This run uses the ASAP7 PDK with modified .lib files. The gates' delay, capacitance and power values were changed, so the results differ from those of the original ASAP7. The other PDK files (.lef, .gds, wire RC) are unchanged.

### config.mk
export PLATFORM = asap7
export DESIGN_NAME = shiftreg_seq_ctrl
export DESIGN_NICKNAME = d
export VERILOG_FILES = /design/src/rtl/shiftreg_seq_ctrl_pkg.sv /design/src/rtl/shiftreg_seq_ctrl_step_counter.sv /design/src/rtl/shiftreg_seq_ctrl.sv
export SDC_FILE = /design/constraint.sdc
export NUM_CORES = 1
export LEC_CHECK = 0
export ABC_AREA = 1
export BUFFER_PORTS_ARGS = -buffer_cell BUFx3_ASAP7_75t_R
export CAP_MARGIN = 20
export CORE_MARGIN = 1
export CORE_UTILIZATION = 40
export CORNER = WC
export DETAILED_ROUTE_END_ITERATION = 10
export GPL_TIMING_DRIVEN = 0
export SYNTH_ARGS = -nofsm -noshare
export SYNTH_HDL_FRONTEND = slang
export SYNTH_HIERARCHICAL = 1
export SYNTH_MINIMUM_KEEP_SIZE = 0
export SYNTH_SLANG_ARGS = --single-unit
export TNS_END_PERCENT = 10
export WC_NLDM_LIB_FILES = /design/modified/asap7sc7p5t_AO_RVT_SS_nldm_211120.lib /design/modified/asap7sc7p5t_INVBUF_RVT_SS_nldm_220122.lib /design/modified/asap7sc7p5t_OA_RVT_SS_nldm_211120.lib /design/modified/asap7sc7p5t_SIMPLE_RVT_SS_nldm_211120.lib /design/modified/asap7sc7p5t_SEQ_RVT_SS_nldm_220123.lib
### constraint.sdc
# times in ps, capacitances in fF
create_clock -name clk -period 1710 [get_ports clk]
set_input_delay 171 -clock clk [delete_from_list [all_inputs] [get_ports clk]]
set_output_delay 171 -clock clk [all_outputs]
set_load 0.5 [all_outputs]
### src/rtl/shiftreg_seq_ctrl_pkg.sv
// Shared definitions for the shift register datapath and its sequencer.
// Holds the register mode encodings and the sequencer state encoding.
package shiftreg_seq_ctrl_pkg;

  localparam logic [1:0] MODE_HOLD = 2'b00;
  localparam logic [1:0] MODE_SHR  = 2'b01;
  localparam logic [1:0] MODE_SHL  = 2'b10;
  localparam logic [1:0] MODE_LOAD = 2'b11;

  typedef enum logic [1:0] {
    IDLE  = 2'b00,
    LOAD  = 2'b01,
    SHIFT = 2'b10,
    DONE  = 2'b11
  } state_t;

endpackage

### src/rtl/shiftreg_seq_ctrl_step_counter.sv
// seq_step_counter: loadable down-counter for the remaining shift steps.
// Ports:
//   clk, rst     clock, asynchronous active-low reset
//   clr          clear count to zero (highest priority)
//   load         load load_val
//   load_val     value to load
//   dec          decrement enable; saturates at zero
//   count        current count
//   zero         count == 0
//   last         count == 1 (the next decrement is the final step)
module seq_step_counter #(
  parameter int unsigned CNT_W = 4
) (
  input  logic             clk,
  input  logic             rst,
  input  logic             clr,
  input  logic             load,
  input  logic [CNT_W-1:0] load_val,
  input  logic             dec,
  output logic [CNT_W-1:0] count,
  output logic             zero,
  output logic             last
);

  always_ff @(posedge clk or negedge rst) begin
    if (!rst) begin
      count <= '0;
    end else if (clr) begin
      count <= '0;
    end else if (load) begin
      count <= load_val;
    end else if (dec && !zero) begin
      count <= count - 1'b1;
    end
  end

  assign zero = (count == '0);
  assign last = (count == CNT_W'(1));

endmodule

### src/rtl/shiftreg_seq_ctrl.sv
// shiftreg_seq_ctrl: sequencer driving the shift register datapath.
// On start it latches the configuration, issues one parallel-load step on
// the next accepted tick, then cfg_count shift/rotate steps, one per tick.
// Ports:
//   clk, rst            clock, asynchronous active-low reset
//   tick                rate enable from the clock divider
//   start, abort        one-cycle control pulses
//   cfg_dir/rotate/count/data  sequence configuration, latched on start
//   q_fb                current shift register contents
//   sr_m, sr_d, sr_si   register mode, load data, serial-in bit
//   sr_step             one-cycle step enable for the register
//   busy, done          sequence active / one-cycle completion pulse
//   steps_left          remaining shift steps
module shiftreg_seq_ctrl
  import shiftreg_seq_ctrl_pkg::*;
#(
  parameter int unsigned WIDTH = 4,
  parameter int unsigned CNT_W = 4
) (
  input  logic             clk,
  input  logic             rst,
  input  logic             tick,
  input  logic             start,
  input  logic             abort,
  input  logic             cfg_dir,
  input  logic             cfg_rotate,
  input  logic [CNT_W-1:0] cfg_count,
  input  logic [WIDTH-1:0] cfg_data,
  input  logic [WIDTH-1:0] q_fb,
  output logic [1:0]       sr_m,
  output logic [WIDTH-1:0] sr_d,
  output logic             sr_si,
  output logic             sr_step,
  output logic             busy,
  output logic             done,
  output logic [CNT_W-1:0] steps_left
);

  state_t           state, state_nx;
  logic             dir_q, rot_q;
  logic [WIDTH-1:0] data_q;
  logic             fin_q, fin_nx;
  logic [1:0]       m_nx;
  logic [WIDTH-1:0] d_nx;
  logic             si_nx, step_nx, done_nx;
  logic             latch, cnt_load, cnt_dec, cnt_clr;
  logic             cnt_zero, cnt_last, acc;
  // Only the end bits of q_fb feed the rotate; the reduction keeps the
  // remaining bits visibly consumed.
  logic             unused_q_fb;

  assign unused_q_fb = ^q_fb;

  seq_step_counter #(.CNT_W(CNT_W)) u_cnt (
    .clk      (clk),
    .rst      (rst),
    .clr      (cnt_clr),
    .load     (cnt_load),
    .load_val (cfg_count),
    .dec      (cnt_dec),
    .count    (steps_left),
    .zero     (cnt_zero),
    .last     (cnt_last)
  );

  assign busy = (state == LOAD) || (state == SHIFT);

  // Ticks coinciding with a step are dropped so q_fb has settled before
  // the next rotate bit is sampled.
  assign acc = tick && !sr_step &&
               ((state == LOAD) || ((state == SHIFT) && !cnt_zero));

  // The state leaves LOAD/SHIFT on the edge that ends the step cycle, using
  // fin_q (captured when the step was issued), so busy falls with done.
  always_comb begin
    state_nx = state;
    m_nx     = MODE_HOLD;
    d_nx     = sr_d;
    si_nx    = 1'b0;
    step_nx  = 1'b0;
    fin_nx   = fin_q;
    latch    = 1'b0;
    cnt_load = 1'b0;
    cnt_dec  = 1'b0;
    cnt_clr  = 1'b0;
    unique case (state)
      IDLE: begin
        if (start) begin
          latch    = 1'b1;
          cnt_load = 1'b1;
          state_nx = LOAD;
        end
      end
      LOAD: begin
        if (sr_step) begin
          state_nx = fin_q ? DONE : SHIFT;
        end else if (acc) begin
          step_nx = 1'b1;
          m_nx    = MODE_LOAD;
          d_nx    = data_q;
          fin_nx  = cnt_zero;
        end
      end
      SHIFT: begin
        if (sr_step) begin
          if (fin_q) state_nx = DONE;
        end else if (acc) begin
          step_nx = 1'b1;
          m_nx    = dir_q ? MODE_SHL : MODE_SHR;
          si_nx   = rot_q && (dir_q ? q_fb[WIDTH-1] : q_fb[0]);
          cnt_dec = 1'b1;
          fin_nx  = cnt_last;
        end
      end
      DONE: state_nx = IDLE;
      default: state_nx = IDLE;
    endcase
    if (abort) begin
      state_nx = IDLE;
      m_nx     = MODE_HOLD;
      si_nx    = 1'b0;
      step_nx  = 1'b0;
      latch    = 1'b0;
      cnt_load = 1'b0;
      cnt_dec  = 1'b0;
      cnt_clr  = 1'b1;
    end
    done_nx = (state_nx == DONE);
  end

  always_ff @(posedge clk or negedge rst) begin
    if (!rst) begin
      state   <= IDLE;
      sr_m    <= MODE_HOLD;
      sr_d    <= '0;
      sr_si   <= 1'b0;
      sr_step <= 1'b0;
      done    <= 1'b0;
      fin_q   <= 1'b0;
      dir_q   <= 1'b0;
      rot_q   <= 1'b0;
      data_q  <= '0;
    end else begin
      state   <= state_nx;
      sr_m    <= m_nx;
      sr_d    <= d_nx;
      sr_si   <= si_nx;
      sr_step <= step_nx;
      done    <= done_nx;
      fin_q   <= fin_nx;
      if (latch) begin
        dir_q  <= cfg_dir;
        rot_q  <= cfg_rotate;
        data_q <= cfg_data;
      end
    end
  end

endmodule

### asap7_excerpts/config.mk
# From asap7/config.mk (excerpt)
# A value set with ?= is a default, which the design's own settings replace.
export DONT_USE_CELLS          = *x1p*_ASAP7* *xp*_ASAP7*
export DONT_USE_CELLS          += SDF* ICG*
export MIN_ROUTING_LAYER       ?= M2
export MIN_CLK_ROUTING_LAYER   ?= M4
export MAX_ROUTING_LAYER       ?= M7
### asap7_excerpts/tech.lef
# From asap7/lef/asap7_tech_1x_201209.lef (excerpt)
LAYER M2
  TYPE ROUTING ;
  DIRECTION HORIZONTAL ;
  WIDTH 0.018 ;
  PITCH 0.045 0.036 ;
END M2
LAYER M3
  TYPE ROUTING ;
  DIRECTION VERTICAL ;
  PITCH 0.036 ;
  WIDTH 0.018 ;
END M3
LAYER M4
  TYPE ROUTING ;
  DIRECTION HORIZONTAL ;
  PITCH 0.048 ;
  WIDTH 0.024 ;
END M4
LAYER M5
  TYPE ROUTING ;
  DIRECTION VERTICAL ;
  PITCH 0.048 ;
  WIDTH 0.024 ;
END M5
LAYER M6
  TYPE ROUTING ;
  DIRECTION HORIZONTAL ;
  PITCH 0.064 ;
  WIDTH 0.032 ;
END M6
LAYER M7
  TYPE ROUTING ;
  DIRECTION VERTICAL ;
  PITCH 0.064 ;
  WIDTH 0.032 ;
  TYPE ROUTING ;
  DIRECTION VERTICAL ;
END M7
# From asap7/lef/asap7sc7p5t_28_R_1x_220121a.lef (excerpt)
SITE asap7sc7p5t
  CLASS CORE ;
  SIZE 0.054 BY 0.270 ;
END asap7sc7p5t
### asap7_excerpts/setRC.tcl
# From asap7/setRC.tcl (excerpt)
# kohm/um and fF/um, for estimates until the routed wires are extracted.
set_layer_rc -layer M2 -resistance 4.62311E-02 -capacitance 1.84542E-01
set_layer_rc -layer M3 -resistance 3.63251E-02 -capacitance 1.53955E-01
set_layer_rc -layer M4 -resistance 2.03083E-02 -capacitance 1.89434E-01
set_layer_rc -layer M5 -resistance 1.93005E-02 -capacitance 1.71593E-01
set_layer_rc -layer M6 -resistance 1.18619E-02 -capacitance 1.76146E-01
set_layer_rc -layer M7 -resistance 1.25311E-02 -capacitance 1.47030E-01
set_wire_rc -signal -resistance 3.23151E-02 -capacitance 1.73323E-01
set_wire_rc -clock -resistance 5.13971E-02 -capacitance 1.44549E-01
### asap7_excerpts/modified/cells.lib
/* modified .lib (not the original values) */
/* An excerpt, not the whole library; the values are the modified ones that the flow read. Cells:
   for some kinds of gate, the type with the most instances after synthesis of run 1. Some cells of
   the worst setup path after synthesis of run 1 are included. Delay tables are given for some arcs
   of that path, cut to the rows and columns near its slews and loads. Of an arc's conditions, only
   those that set its delay on the path are kept. The other tables are samples, cut to their first
   index points. All files have the units and conditions of the first. Everything else is left out.
   */
/* /design/modified/asap7sc7p5t_AO_RVT_SS_nldm_211120.lib (modified) */
library (asap7sc7p5t_AO_RVT_SS_nldm_211120) {
  delay_model : table_lookup;
  capacitive_load_unit (1,ff);
  leakage_power_unit : "1pW";
  time_unit : "1ps";
  voltage_unit : "1V";
  nom_voltage : 0.63;
  lu_table_template (delay_template_7x7_x1) {
    variable_1 : input_net_transition;
    variable_2 : total_output_net_capacitance;
  }
  cell (AOI21x1_ASAP7_75t_R) {
    area : 0.11664;
    leakage_power () {
      value : 1465.1;
    }
    pin (Y) {
      direction : output;
      function : "(!A1 * !B) + (!A2 * !B)";
      timing () {
        related_pin : "A1";
        timing_sense : negative_unate;
        timing_type : combinational;
        cell_rise (delay_template_7x7_x1) {
          index_1 ("40, 80");
          index_2 ("2.88, 5.76");
          values ( \
            "38.5181, 57.8576", \
            "47.0359, 68.2956" \
          );
        }
      }
    }
    pin (A1) {
      direction : input;
      capacitance : 0.905916;
    }
    pin (A2) {
      direction : input;
      capacitance : 0.77911;
    }
    pin (B) {
      direction : input;
      capacitance : 0.938388;
    }
  }
}
/* /design/modified/asap7sc7p5t_INVBUF_RVT_SS_nldm_220122.lib (modified) */
library (asap7sc7p5t_INVBUF_RVT_SS_nldm_211120) {
  lu_table_template (delay_template_7x7_x1) {
    variable_1 : input_net_transition;
    variable_2 : total_output_net_capacitance;
  }
  cell (BUFx6f_ASAP7_75t_R) {
    area : 0.1458;
    leakage_power () {
      value : 2885.43;
    }
    pin (Y) {
      direction : output;
      function : "A";
      timing () {
        related_pin : "A";
        timing_sense : positive_unate;
        timing_type : combinational;
        cell_rise (delay_template_7x7_x1) {
          index_1 ("5, 10");
          index_2 ("2.88, 5.76");
          values ( \
            "32.0323, 37.9412", \
            "34.9992, 41.0088" \
          );
        }
      }
    }
    pin (A) {
      direction : input;
      capacitance : 1.0297;
    }
  }
  cell (INVx1_ASAP7_75t_R) {
    area : 0.04374;
    leakage_power () {
      value : 431.366;
    }
    pin (Y) {
      direction : output;
      function : "!A";
      timing () {
        related_pin : "A";
        timing_sense : negative_unate;
        timing_type : combinational;
        cell_fall (delay_template_7x7_x1) {
          index_1 ("20, 40, 80, 160");
          index_2 ("0.72, 1.44, 2.88");
          values ( \
            "22.3798, 29.0022, 40.7546", \
            "30.1777, 39.5363, 53.6327", \
            "40.6973, 54.1882, 73.9667", \
            "55.0724, 73.7013, 100.955" \
          );
        }
      }
    }
    pin (A) {
      direction : input;
      capacitance : 0.613492;
    }
  }
}
/* /design/modified/asap7sc7p5t_OA_RVT_SS_nldm_211120.lib (modified) */
library (asap7sc7p5t_OA_RVT_SS_nldm_211120) {
  lu_table_template (delay_template_7x7_x1) {
    variable_1 : input_net_transition;
    variable_2 : total_output_net_capacitance;
  }
  power_lut_template (power_template_7x7_x1) {
    variable_1 : input_transition_time;
    variable_2 : total_output_net_capacitance;
  }
  cell (OAI21x1_ASAP7_75t_R) {
    area : 0.11664;
    leakage_power () {
      value : 1011.88;
    }
    pin (Y) {
      direction : output;
      function : "(!A1 * !A2) + (!B)";
      timing () {
        related_pin : "B";
        timing_sense : negative_unate;
        timing_type : combinational;
        when : "(!A1 * A2)";
        cell_fall (delay_template_7x7_x1) {
          index_1 ("20, 40, 80");
          index_2 ("1.44, 2.88, 5.76");
          values ( \
            "18.8368, 24.9617, 37.1281", \
            "24.5729, 31.6013, 43.8514", \
            "32.587, 41.9639, 56.9412" \
          );
        }
      }
      internal_power () {
        related_pin : "B";
        when : "(!A1 * A2)";
        rise_power (power_template_7x7_x1) {
          index_1 ("5, 10, 20");
          index_2 ("0.72, 1.44");
          values ( \
            "0.143172, 0.144964", \
            "0.140627, 0.142415", \
            "0.137195, 0.139603" \
          );
        }
      }
    }
    pin (A1) {
      direction : input;
      capacitance : 1.07965;
    }
    pin (A2) {
      direction : input;
      capacitance : 0.918085;
    }
    pin (B) {
      direction : input;
      capacitance : 1.22594;
    }
  }
}
/* /design/modified/asap7sc7p5t_SIMPLE_RVT_SS_nldm_211120.lib (modified) */
library (asap7sc7p5t_SIMPLE_RVT_SS_nldm_211120) {
  lu_table_template (delay_template_7x7_x1) {
    variable_1 : input_net_transition;
    variable_2 : total_output_net_capacitance;
  }
  power_lut_template (power_template_7x7_x1) {
    variable_1 : input_transition_time;
    variable_2 : total_output_net_capacitance;
  }
  cell (AND3x1_ASAP7_75t_R) {
    area : 0.08748;
    leakage_power () {
      value : 1206.24;
    }
    pin (Y) {
      direction : output;
      function : "(A * B * C)";
      timing () {
        related_pin : "A";
        timing_sense : positive_unate;
        timing_type : combinational;
        cell_rise (delay_template_7x7_x1) {
          index_1 ("5, 10");
          index_2 ("0.72, 1.44, 2.88");
          values ( \
            "57.2825, 67.703, 85.7811", \
            "59.4447, 69.8038, 87.9336" \
          );
        }
      }
    }
    pin (A) {
      direction : input;
      capacitance : 0.416988;
    }
    pin (B) {
      direction : input;
      capacitance : 0.388461;
    }
    pin (C) {
      direction : input;
      capacitance : 0.387861;
    }
  }
  cell (NAND2x1_ASAP7_75t_R) {
    area : 0.08748;
    leakage_power () {
      value : 673.134;
    }
    pin (Y) {
      direction : output;
      function : "(!A) + (!B)";
      timing () {
        related_pin : "A";
        timing_sense : negative_unate;
        timing_type : combinational;
        cell_rise (delay_template_7x7_x1) {
          index_1 ("10, 20, 40");
          index_2 ("0.72, 1.44, 2.88");
          values ( \
            "16.4193, 21.1507, 30.3732", \
            "19.9158, 24.6184, 33.8413", \
            "26.5064, 31.892, 41.2751" \
          );
        }
      }
      timing () {
        related_pin : "B";
        timing_sense : negative_unate;
        timing_type : combinational;
        cell_rise (delay_template_7x7_x1) {
          index_1 ("40, 80");
          index_2 ("0.72, 1.44, 2.88");
          values ( \
            "22.6434, 28.7999, 38.438", \
            "30.1576, 38.526, 51.573" \
          );
        }
        cell_fall (delay_template_7x7_x1) {
          index_1 ("40, 80, 160");
          index_2 ("1.44, 2.88");
          values ( \
            "22.2072, 29.98", \
            "28.8795, 39.6276", \
            "37.2712, 52.0323" \
          );
        }
      }
      internal_power () {
        related_pin : "B";
        rise_power (power_template_7x7_x1) {
          index_1 ("5, 10");
          index_2 ("0.72, 1.44");
          values ( \
            "0.105287, 0.10858", \
            "0.100963, 0.105087" \
          );
        }
      }
    }
    pin (A) {
      direction : input;
      capacitance : 0.684425;
    }
    pin (B) {
      direction : input;
      capacitance : 0.684089;
    }
  }
  cell (NOR2x2_ASAP7_75t_R) {
    area : 0.1458;
    leakage_power () {
      value : 2245.2;
    }
    pin (Y) {
      direction : output;
      function : "(!A * !B)";
      timing () {
        related_pin : "A";
        timing_sense : negative_unate;
        timing_type : combinational;
        cell_rise (delay_template_7x7_x1) {
          index_1 ("5, 10, 20");
          index_2 ("1.44, 2.88");
          values ( \
            "25.1388, 33.6434", \
            "28.0611, 36.625", \
            "33.1087, 41.7277" \
          );
        }
      }
    }
    pin (A) {
      direction : input;
      capacitance : 1.48431;
    }
    pin (B) {
      direction : input;
      capacitance : 1.58032;
    }
  }
  cell (OR2x2_ASAP7_75t_R) {
    area : 0.08748;
    leakage_power () {
      value : 1368.65;
    }
    pin (Y) {
      direction : output;
      function : "(A) + (B)";
      timing () {
        related_pin : "A";
        timing_sense : positive_unate;
        timing_type : combinational;
        cell_rise (delay_template_7x7_x1) {
          index_1 ("5, 10, 20");
          index_2 ("1.44, 2.88");
          values ( \
            "31.0105, 37.3183", \
            "33.2491, 39.5509", \
            "37.4907, 43.7763" \
          );
        }
      }
    }
    pin (A) {
      direction : input;
      capacitance : 0.345315;
    }
    pin (B) {
      direction : input;
      capacitance : 0.355379;
    }
  }
  cell (TIEHIx1_ASAP7_75t_R) {
    area : 0.04374;
    leakage_power () {
      value : 0.902816;
    }
    pin (H) {
      direction : output;
      function : "1";
    }
  }
  cell (XNOR2x2_ASAP7_75t_R) {
    area : 0.16038;
    leakage_power () {
      value : 1771.18;
    }
    pin (Y) {
      direction : output;
      function : "(A * B) + (!A * !B)";
      timing () {
        related_pin : "A";
        timing_sense : positive_unate;
        timing_type : combinational;
        when : "B";
        cell_rise (delay_template_7x7_x1) {
          index_1 ("5, 10");
          index_2 ("1.44, 2.88");
          values ( \
            "44.1495, 52.2973", \
            "45.9817, 54.1324" \
          );
        }
      }
    }
    pin (A) {
      direction : input;
      capacitance : 0.676643;
    }
    pin (B) {
      direction : input;
      capacitance : 0.644093;
    }
  }
}
/* /design/modified/asap7sc7p5t_SEQ_RVT_SS_nldm_220123.lib (modified) */
library (asap7sc7p5t_SEQ_RVT_SS_nldm_220123) {
  lu_table_template (delay_template_7x7) {
    variable_1 : input_net_transition;
    variable_2 : total_output_net_capacitance;
  }
  power_lut_template (passive_power_template_7x1) {
    variable_1 : input_transition_time;
  }
  cell (DFFASRHQNx1_ASAP7_75t_R) {
    area : 0.37908;
    leakage_power () {
      value : 3884.26;
    }
    pin (QN) {
      direction : output;
      function : "IQN";
      timing () {
        related_pin : "CLK";
        timing_sense : non_unate;
        timing_type : rising_edge;
        cell_fall (delay_template_7x7) {
          index_1 ("5, 10, 20");
          index_2 ("2.88, 5.76, 11.52");
          values ( \
            "151.685, 181.688, 229.381", \
            "154.395, 184.378, 232.122", \
            "159.772, 189.768, 237.484" \
          );
        }
      }
    }
    pin (CLK) {
      direction : input;
      capacitance : 0.403603;
      internal_power () {
        when : "(!D * !RESETN * !SETN * !QN)";
        rise_power (passive_power_template_7x1) {
          index_1 ("5, 10, 20");
          values ( \
            "0.127361, 0.126418, 0.124924" \
          );
        }
      }
    }
    pin (D) {
      direction : input;
      capacitance : 0.490864;
    }
    pin (RESETN) {
      direction : input;
      capacitance : 0.654743;
    }
    pin (SETN) {
      direction : input;
      capacitance : 0.954561;
    }
    ff (IQN,IQNN) {
      clear : "!SETN";
      clocked_on : "CLK";
      next_state : "!D";
      preset : "!RESETN";
    }
  }
}
Results with the modified .lib:
**The excerpt's cells in the synthesized netlist of run 1**

Cells by type:

| library cell | number | total area (µm²) |
|---|---|---|
| INVx1 | 34 | 1.487 |
| OAI21x1 | 27 | 3.149 |
| NAND2x1 | 26 | 2.274 |
| DFFASRHQNx1 | 22 | 8.340 |
| AOI21x1 | 6 | 0.700 |
| BUFx6f | 2 | 0.292 |
| TIEHIx1 | 2 | 0.087 |
| XNOR2x2 | 1 | 0.160 |
| NOR2x2 | 1 | 0.146 |
| AND3x1 | 1 | 0.087 |
| OR2x2 | 1 | 0.087 |
| types not in the excerpt (8) | 33 | 3.922 |
| total | 156 | 20.733 |

**Worst setup path after synthesis of run 1, arc by arc**

Ideal clock, no wire load.

- Kind: register to register
- Launch clock arrival: 0.0 ps

Arc by arc:

| library cell | pins | edges | input transition (ps) | load (fF) | cell delay (ps) |
|---|---|---|---|---|---|
| DFFASRHQNx1 | CLK->QN | rise->fall | 0.0 | 6.21 | 182.7 |
| NAND2x2 | A->Y | fall->rise | 133.0 | 3.99 | 58.9 |
| INVx1 | A->Y | rise->fall | 66.8 | 0.66 | 36.2 |
| NAND2x1 | A->Y | fall->rise | 38.0 | 1.39 | 30.8 |
| INVx1 | A->Y | rise->fall | 34.7 | 2.13 | 43.2 |
| AOI21x1 | A1->Y | fall->rise | 48.4 | 3.71 | 46.0 |
| NAND2x1 | A->Y | rise->fall | 73.9 | 2.45 | 33.2 |
| INVx1 | A->Y | fall->rise | 35.1 | 2.12 | 50.1 |
| OAI21x1 | B->Y | rise->fall | 64.9 | 3.36 | 40.4 |
| NAND2x1 | B->Y | fall->rise | 47.4 | 1.55 | 31.4 |
| NAND2x1 | B->Y | rise->fall | 42.4 | 1.99 | 25.6 |
| OAI21x1 | A1->Y | fall->rise | 29.3 | 0.49 | 19.6 |

- Data arrival time: 598.2 ps
- Required time: 1,656.2 ps
- Path slack: 1,058.0 ps

Results with the modified .lib:
==> impl_metrics.json, run 1 <==
{
  "outcome": "complete, no violations",
  "drt_wl_total_um": 347,
  "peakVddDrop_mv": 0.2740,
  "hpwlAfterDp_um": 286.1,
  "relSlewSlack_pct": 46.20,
  "netlist_area_um2": 20.73,
  "worst_slack_ps": 979.5,
  "ant_nets": 0,
  "wl_m2_um": 129,
  "placedCellCount": 258,
  "cp_slowest_stage_delay_ps": 228,
  "avgSynthCellArea_um2": 0.1329,
  "stdcell_count": 262,
  "die_h_um": 9.199,
  "dr.pass1.iters": 2,
  "synth_top_area_share_pct": 40.23,
  "area_delta_synth_final_pct": 25.60,
  "vias_per_cell": 5.202,
  "wire_per_inst_um": 1.324,
  "max_freq_ghz": 1.369,
  "dieArea_um2": 84.62,
  "worst_setup_path_end_kind": "flip-flop",
  "cts-root-buf": "BUFx2",
  "overflow": 0,
  "async_flop_share_pct": 100.0,
  "drv_slew": 0,
  "wl_m3_um": 179,
  "m4WireLength_um": 23,
  "clkTransAtPathRegs_ps": 94,
  "m4_usage_pct": 1.522,
  "finalSetupTns_ps": 0,
  "synth_area_leader_cell": "DFFASRHQNx1",
  "fp.coreArea_um2": 50.04,
  "hold_buffers": 0,
  "hp-class": "input pin to asynchronous set/reset pin",
  "finalHoldViolCount": 0,
  "cp_top_family": "flip-flops",
  "grt_pass1_vias": 1457,
  "cts_buffers": 3,
  "drive_gt1_share_pct": 28.57,
  "die_w_um": 9.199,
  "seq_area_frac_synth_pct": 40.23,
  "cp.required_ps": 1791,
  "dr_total_vias": 1363,
  "cts_resized": 0,
  "busiest_layer": "M2",
  "path_cells": "NAND2x2 -> INVx1 -> NAND2x1 -> INVx1 -> AOI21x1 -> NAND2x1 -> INVx1 -> OAI21x1 -> NAND2x1 -> NAND2x1 -> OAI21x1",
  "initial_core_util_pct": 41.43,
  "cp.arrival_ps": 812,
  "grt_max_degree": 23,
  "core.rowCount": 26,
  "syn-instance-count": 156,
  "htreeDepth": 1,
  "grt_use_m3_pct": 11.49,
  "min_period_ps": 730.5,
  "clk_latency_ps": 114,
  "r2r_start": "u_cnt/count[0]",
  "grt_setup_unrepaired": "no",
  "cts.sinks": 22,
  "io_buffers": 30,
  "yosysMostFrequentCell": "INVx1",
  "antenna_cells": 0,
  "clk_path_buf_depth": 2,
  "yosys_warnings": 33,
  "nets": 230,
  "synth_commonest_cells": "34 x INVx1, 27 x OAI21x1, 26 x NAND2x1, 22 x DFFASRHQNx1, 11 x NAND3x1",
  "drc": 0,
  "postCtsSetupBuffers": 0,
  "clock_skew_ps": 10.98,
  "track_usage_pct": 5.496,
  "ys.flop_type": "DFFASRHQNx1",
  "cp-start-kind": "flip-flop",
  "crit_top_cell": "NAND2x1",
  "synth.ff_latch_count": 22,
  "drv_cap": 0,
  "path_buf_inv": 3,
  "ioPinCount": 33,
  "grt_pass1_wl_um": 623,
  "synth.area.top_cells": "DFFASRHQNx1 40%, OAI21x1 15%, NAND2x1 11%",
  "cp-startpoint": "u_cnt/count[0]",
  "crit_fanout": 5,
  "period_share_pct": 42.72,
  "setup_violations": 0,
  "crit_type": "flip-flop to flip-flop",
  "first_iter_violations": 32,
  "worstMarginPinSlew_ps": 172.2,
  "grt_use_m2_pct": 11.49,
  "cts_tree": "done",
  "crit_slowest_cell": "DFFASRHQNx1",
  "power_leakage_uw": 0.1640,
  "yosysUniqueCellTypes": 19,
  "power.density_nw_per_um2": 1040,
  "place.gp.congestion": 0.4865,
  "pre_cts_ws_ps": 996.9
}
-- layout make-up --
cell class	instances	area, um^2
buffer	3	0.3791
clock buffer	3	0.2187
clock inverter	1	0.07290
fill	282	24.00
inverter	44	2.143
multi-input combinational	85	9.783
sequential	22	8.340
tap	52	1.516
tie	22	0.9623
timing repair buffer	30	2.624
-- routing by layer --
| layer | up-vias | part of all wire [%] |
|---|---|---|
| M3 | 51 | 52 |
| M4 | 16 | 6.6 |
| M1 | 553 | - |
| M6 | 0 | 0 |
| M5 | 0 | 4.3 |
| M7 | - | 0 |
| M2 | 743 | 37 |
-- kinds of logic (layout without fill, tap and decap cells) --
kind of cell	count (synthesis)	in the layout	share of synthesized area [%]
AOI/OAI and AO/OA	36	36	20.04
xor gates and xnor gates	1	1	0.7736
buffers and inverters	47	81	12.17
DFF	22	22	40.23
other	2	22	0.4219
and+or+nand+nor	48	48	26.37
-- state kept, by name (all words and copies together), names as in the netlist, 2 cells and up --
signal	count
state	2
sr_m	2
data_q	4
sr_d	4
u_cnt/count	4
-- placed cells by master, fill, tap and decap left out --
cell          n
OAI21x1      27
TIEHIx1      22
AND3x1        1
INVx1        34
BUFx3        31
BUFx2         3
NAND3x1      11
INVx6         1
NAND2x2       7
NOR2x2        1
OA21x2        3
DFFASRHQNx1  22
BUFx6f        2
AOI21x1       6
INVx3         2
OR2x2         1
NAND2x1      26
INVx2         8
OR3x1         1
XNOR2x2       1
-- metrics by stage --
stage	utilization (%)	total power [uW]	hold WS (ps)	instance area, um^2
floorplan	-	18.71	110.8	21.61
global placement	51.46	22.24	113.4	25.75
detailed placement	51.46	22.44	113.9	25.75
CTS	52.04	27.36	39.82	26.04
global route	52.04	28.78	40.60	26.04
finish	52.04	27.09	39.06	26.04
-- power by group --
| group | leakage, uW | switching (uW) | internal [uW] |
|---|---|---|---|
| clock | 0.00209 | 3.67 | 1.25 |
| combinational | 0.117 | 8.17 | 4.64 |
| sequential | 0.0446 | 1.74 | 7.44 |
| total | 0.164 | 13.6 | 13.3 |
-- final timing paths --
| path | endpoint | slack, ps | depth (start not counted) |
|---|---|---|---|
| worst max-delay path | u_cnt/count[3] | 980 | 11 |
| worst min-delay path | sr_d[3] | 39 | 1 |
| worst min register to register | sr_d[2] | 110 | 1 |
| min in group clk | data_q[3] | 69 | 3 |
| max in group asynchronous | u_cnt/count[3] | 1619 | 1 |
| worst max register to register | u_cnt/count[3] | 980 | 11 |
No activity file was read; power rests on OpenSTA's default activity.
==> inputs of run 2 (changes only) <==
Settings changed: ABC_AREA 1 to 0, PLACE_DENSITY from default to 0.66.
Clock period 1710 ps to 610 ps, I/O delays scaled along.
Results with the modified .lib:
==> impl_metrics.json, run 2 <==
{
  "cp.arrival_ps": 538,
  "cts_buffers": 3,
  "async_flop_share_pct": 100.0,
  "peakVddDrop_mv": 0.6410,
  "drive_gt1_share_pct": 43.93,
  "power_leakage_uw": 0.2009,
  "initial_core_util_pct": 42.20,
  "track_usage_pct": 6.491,
  "avgSynthCellArea_um2": 0.1337,
  "outcome": "complete, no violations",
  "setup_violations": 0,
  "nets": 234,
  "worst_setup_path_end_kind": "primary output",
  "antenna_cells": 0,
  "overflow": 0,
  "cp.required_ps": 549,
  "drt_wl_total_um": 381,
  "mostFrequentLayoutCell": "BUFx3",
  "synth_area_leader_cell": "DFFASRHQNx1",
  "grt_max_degree": 23,
  "max_freq_ghz": 1.669,
  "yosys_warnings": 33,
  "synth_commonest_cells": "25 x INVx1, 22 x DFFASRHQNx1, 16 x AND4x1, 11 x AO21x1",
  "relSlewSlack_pct": 31.86,
  "power.density_nw_per_um2": 2098,
  "synth.ff_latch_count": 22,
  "dr_total_vias": 1489,
  "dr.pass1.iters": 2,
  "stdcell_count": 262,
  "place.gp.congestion": 0.4919,
  "htreeDepth": 1,
  "dieArea_um2": 76.84,
  "fill_cells": 244,
  "wire_per_inst_um": 1.454,
  "synth_top_area_share_pct": 45.54,
  "clock_skew_ps": 10.28,
  "cts.sinks": 22,
  "fp.coreArea_um2": 43.39,
  "worstMarginPinSlew_ps": 218.1,
  "worst_slack_ps": 10.75,
  "grt_pass1_vias": 1465,
  "die_w_um": 8.766,
  "vias_per_cell": 5.683,
  "clk_latency_ps": 111,
  "die_h_um": 8.766,
  "drv_cap": 0,
  "placedCellCount": 235,
  "pre_cts_ws_ps": -130.0,
  "first_iter_violations": 13,
  "drv_slew": 0,
  "synth.area.top_cells": "DFFASRHQNx1 46%, AND4x1 8.9%, INVx1 6.0%",
  "grt_pass1_wl_um": 646,
  "yosysUniqueCellTypes": 27,
  "crit_fanout": 10,
  "period_share_pct": 98.24,
  "ioPinCount": 33,
  "yosysMostFrequentCell": "INVx1",
  "layout_common_cells": "44 x BUFx3, 22 x DFFASRHQNx1, 22 x TIEHIx1",
  "reg_top3": "data_q: 4 flops, sr_d: 4 flops, u_cnt/count: 4 flops",
  "final_util_pct": 59.64,
  "seq_area_frac_synth_pct": 45.54,
  "clk_path_buf_depth": 2,
  "area_delta_synth_final_pct": 41.33,
  "cp-start-kind": "flip-flop",
  "finalHoldViolCount": 0,
  "cts_tree": "done",
  "core.rowCount": 24,
  "min_period_ps": 599.3,
  "hpwlAfterDp_um": 272.8,
  "ant_nets": 0,
  "clkTransAtPathRegs_ps": 87,
  "grt_setup_unrepaired": "yes",
  "netlist_area_um2": 18.31,
  "io_buffers": 30,
  "drc": 0,
  "ys.flop_type": "DFFASRHQNx1",
  "cts-root-buf": "BUFx2",
  "crit_type": "flip-flop to primary output",
  "hp-class": "input pin to flip-flop",
  "syn-instance-count": 137
}
## run 2: cell count changes after synthesis, moves of 4 or more
| cell | change |
|---|---|
| INVx2 | -4 |
| AND2x2 | +4 |
| NAND2x2 | -7 |
| AO21x1 | +11 |
| INVx1 | -9 |
| AND4x1 | +16 |
| BUFx2 | +5 |
| NAND2x1 | -20 |
| NAND3x1 | -10 |
| OAI21x1 | -26 |
## run 2: metal layers
metal | vias to the layer above | global-route usage, % | wire (um)
M1 | 584 | - | -
M5 | 0 | 2.413 | 17
M4 | 17 | 1.877 | 37
M2 | 805 | 14.63 | 143
M3 | 83 | 12.74 | 183
M6 | 0 | 0 | 0
M7 | - | 0 | 0
## run 2: logic make-up (layout without fill, tap and decap cells)
logic type,count (synthesis),in the layout,synth area share (%)
and+or+nand+nor,43,43,23.01
DFF,22,22,45.54
other,2,22,0.4777
buffers and inverters,40,97,12.74
AOI/OAI and AO/OA,29,29,17.36
xor gates and xnor gates,1,1,0.8758
## run 2: worst max-delay path, cell delays in order, from the launching register on
cell and delay (ps):
DFFASRHQNx1 187, BUFx2 100, XOR2x2 91, BUFx3 48
## run 2: worst paths after layout
check | start | to | slack (ps) | cells past startpoint
hold / removal | tick | sr_d[3] | 16 | 4
min in group asynchronous | rst | sr_m[0] | 29 | 3
setup / recovery | state[0] | busy | 11 | 3
max in group asynchronous | rst | sr_step | 515 | 3
setup reg to reg | u_cnt/count[0] | u_cnt/count[1] | 13 | 8
hold reg to reg | data_q[0] | data_q[0] | 112 | 1
## run 2: area by class of cell
type,instances,area [um^2],area share [%]
tie,22,0.9623,3.718
buffer,8,0.8165,3.155
timing repair buffer,56,4.709,18.20
clock buffer,4,0.3353,1.296
sequential,22,8.340,32.23
multi-input combinational,73,7.859,30.37
inverter,29,1.458,5.634
tap,48,1.400,5.408
## run 2: metrics by stage
stage | total power, uW | instance area, um^2 | hold slack, ps | TNS (ps)
after floorplan | 31.62 | 19.49 | 19.76 | -359.5
after global placement | 38.06 | 23.52 | 82.38 | -555.0
after detailed placement | 38.33 | 23.52 | 82.90 | -573.2
after CTS | 54.41 | 25.52 | 16.11 | -25.38
after global routing | 57.40 | 25.88 | 15.39 | -26.17
final | 54.31 | 25.88 | 16.38 | 0
## run 2: power breakdown
part	switching (uW)	leakage [uW]	internal, uW
combinational	9.53	0.151	9.37
sequential	2.65	0.0474	18.1
clock	9.53	0.00240	4.96
total	21.7	0.201	32.4
## run 2: what timing repair did
action                     CTS  global route
setup endpoints to repair    7             5
setup buffers               10             3
hold buffers                12             0
gates cloned                 0             1
hold endpoints to repair    31             0
resized for setup            2             5
pin swaps                    8             2
==> inputs of run 3 (changes only) <==
Settings changed: CTS_BUF_LIST from default to BUFx16f_ASAP7_75t_R.
Results with the modified .lib:
==> impl_metrics.json, run 3 (synthesis gave the netlist of run 2 again) <==
{
  "power.density_nw_per_um2": 2807,
  "worstMarginPinSlew_ps": 148.6,
  "drt_wl_total_um": 368,
  "worst_setup_path_end_kind": "flip-flop",
  "final_area_um2": 25.37,
  "grt_pass1_vias": 1405,
  "ff2ff_path_depth": 8,
  "stdcell_count": 247,
  "initial_core_util_pct": 42.20,
  "relSlewSlack_pct": 53.57,
  "area_delta_synth_final_pct": 38.54,
  "drv_slew": 0,
  "clk_latency_ps": 81,
  "layout_common_cells": "40 x BUFx3, 22 x INVx1, 22 x DFFASRHQNx1, 22 x TIEHIx1, 15 x AND4x1",
  "power_leakage_uw": 0.1982,
  "ioPinCount": 33,
  "overflow": 0,
  "ff_latch_area_um2": 8.340,
  "max_freq_ghz": 1.689,
  "grt_max_degree": 23,
  "hold_depth": 2,
  "dr.pass1.iters": 2,
  "nets": 219,
  "period_share_pct": 97.05,
  "cts_buffers": 3,
  "hp-class": "input pin to flip-flop",
  "whs_ps": 9.101,
  "placed_cell_area_um2": 23.52,
  "cp-startpoint": "u_cnt/count[0]",
  "drc": 0,
  "cp.arrival_ps": 635,
  "cts_tree": "done",
  "outcome": "complete, no violations",
  "cts.sinks": 22,
  "crit_fanout": 8,
  "multiInputGateArea_um2": 7.800,
  "min_period_ps": 592.0,
  "first_iter_violations": 17,
  "min_from": "abort",
  "dieArea_um2": 76.84,
  "track_usage_pct": 6.396,
  "r2r_start": "u_cnt/count[0]",
  "placedCellCount": 235,
  "grt_pass1_wl_um": 634,
  "dr_total_vias": 1417,
  "clkTransAtPathRegs_ps": 23,
  "place.gp.congestion": 0.4919,
  "hpwlAfterDp_um": 272.8,
  "fill_cells": 245,
  "die_w_um": 8.766,
  "setup_violations": 0,
  "cp.required_ps": 653,
  "crit_type": "flip-flop to flip-flop",
  "die_h_um": 8.766,
  "grt_setup_unrepaired": "no",
  "fp.coreArea_um2": 43.39,
  "power.total_uw": 71.20,
  "antenna_cells": 0,
  "ant_nets": 0,
  "io_buffers": 30,
  "mostFrequentLayoutCell": "BUFx3",
  "cts-root-buf": "BUFx16f",
  "drive_gt1_share_pct": 39.20,
  "drv_cap": 0,
  "finalHoldViolCount": 0,
  "m4WireLength_um": 31,
  "final_util_pct": 58.47,
  "clock_skew_ps": 2.964,
  "htreeDepth": 1,
  "reg_top3": "data_q: 4 flops, sr_d: 4 flops, u_cnt/count: 4 flops",
  "cp-start-kind": "flip-flop",
  "wl_m3_um": 174,
  "peakVddDrop_mv": 0.9564,
  "core.rowCount": 24,
  "vias_per_cell": 5.737,
  "wl_m2_um": 144,
  "clk_path_buf_depth": 2,
  "wire_per_inst_um": 1.490
}
run 3: layout make-up:
| cell class | instances | area share [%] |
|---|---|---|
| inverters | 29 | 5.575 |
| plain buffers | 8 | 3.218 |
| clock inverters | 1 | 0.1724 |
| well taps | 48 | 5.517 |
| flip-flops and latches | 22 | 32.87 |
| tie cells | 22 | 3.793 |
| clock buffers | 3 | 3.793 |
| multi-input cells | 73 | 30.75 |
| repair buffers | 41 | 14.31 |
run 3: critical path, stage by stage (launching register included):
cell,delay [ps]
DFFASRHQNx1,135
AND4x2,123
NOR2x2,41
AND4x1,66
BUFx6f,58
BUFx6f,48
AOI211x1,23
AO21x1,30
OA21x2,30
run 3: timing repair:
action                     4_1_cts  5_1_grt
pin swaps                        5        2
gates resized for setup          2        3
cloned                           0        0
setup buffers                   10        0
hold buffers                     1        0
setup endpoints to repair        7        5
hold endpoints to repair        22        0
run 3: stage by stage:
stage               setup TNS [ps]  setup WS (ps)
finish                           0          18.01
global route                     0         0.5529
CTS                         -2.607         -2.607
detailed placement          -573.2         -130.0
global placement            -555.0         -133.3
floorplan                   -359.5         -92.10
run 3: layer usage:
metal | up-vias | share of wire, % | global-route usage, %
M5 | 0 | 4.9 | 2.581
M6 | 0 | 0 | 0
M2 | 763 | 39 | 14.23
M4 | 23 | 8.4 | 1.877
M1 | 554 | - | -
M3 | 77 | 47 | 12.53
M7 | - | 0 | 0
run 3: power breakdown:
group,internal (uW),switching [uW],total (uW)
sequential,18.2,2.60,20.8
combinational,8.60,9.17,17.9
clock,21.0,11.4,32.5
total,47.8,23.2,71.2
run 3: path summary, 6_finish.rpt:
path                                       end  slack, ps
worst max-delay path            u_cnt/count[1]         18
worst min-delay path            u_cnt/count[2]          9
worst min register to register       data_q[0]        116
max in group asynchronous            data_q[3]        541
min in group asynchronous              sr_m[0]         27
worst max register to register  u_cnt/count[1]         18
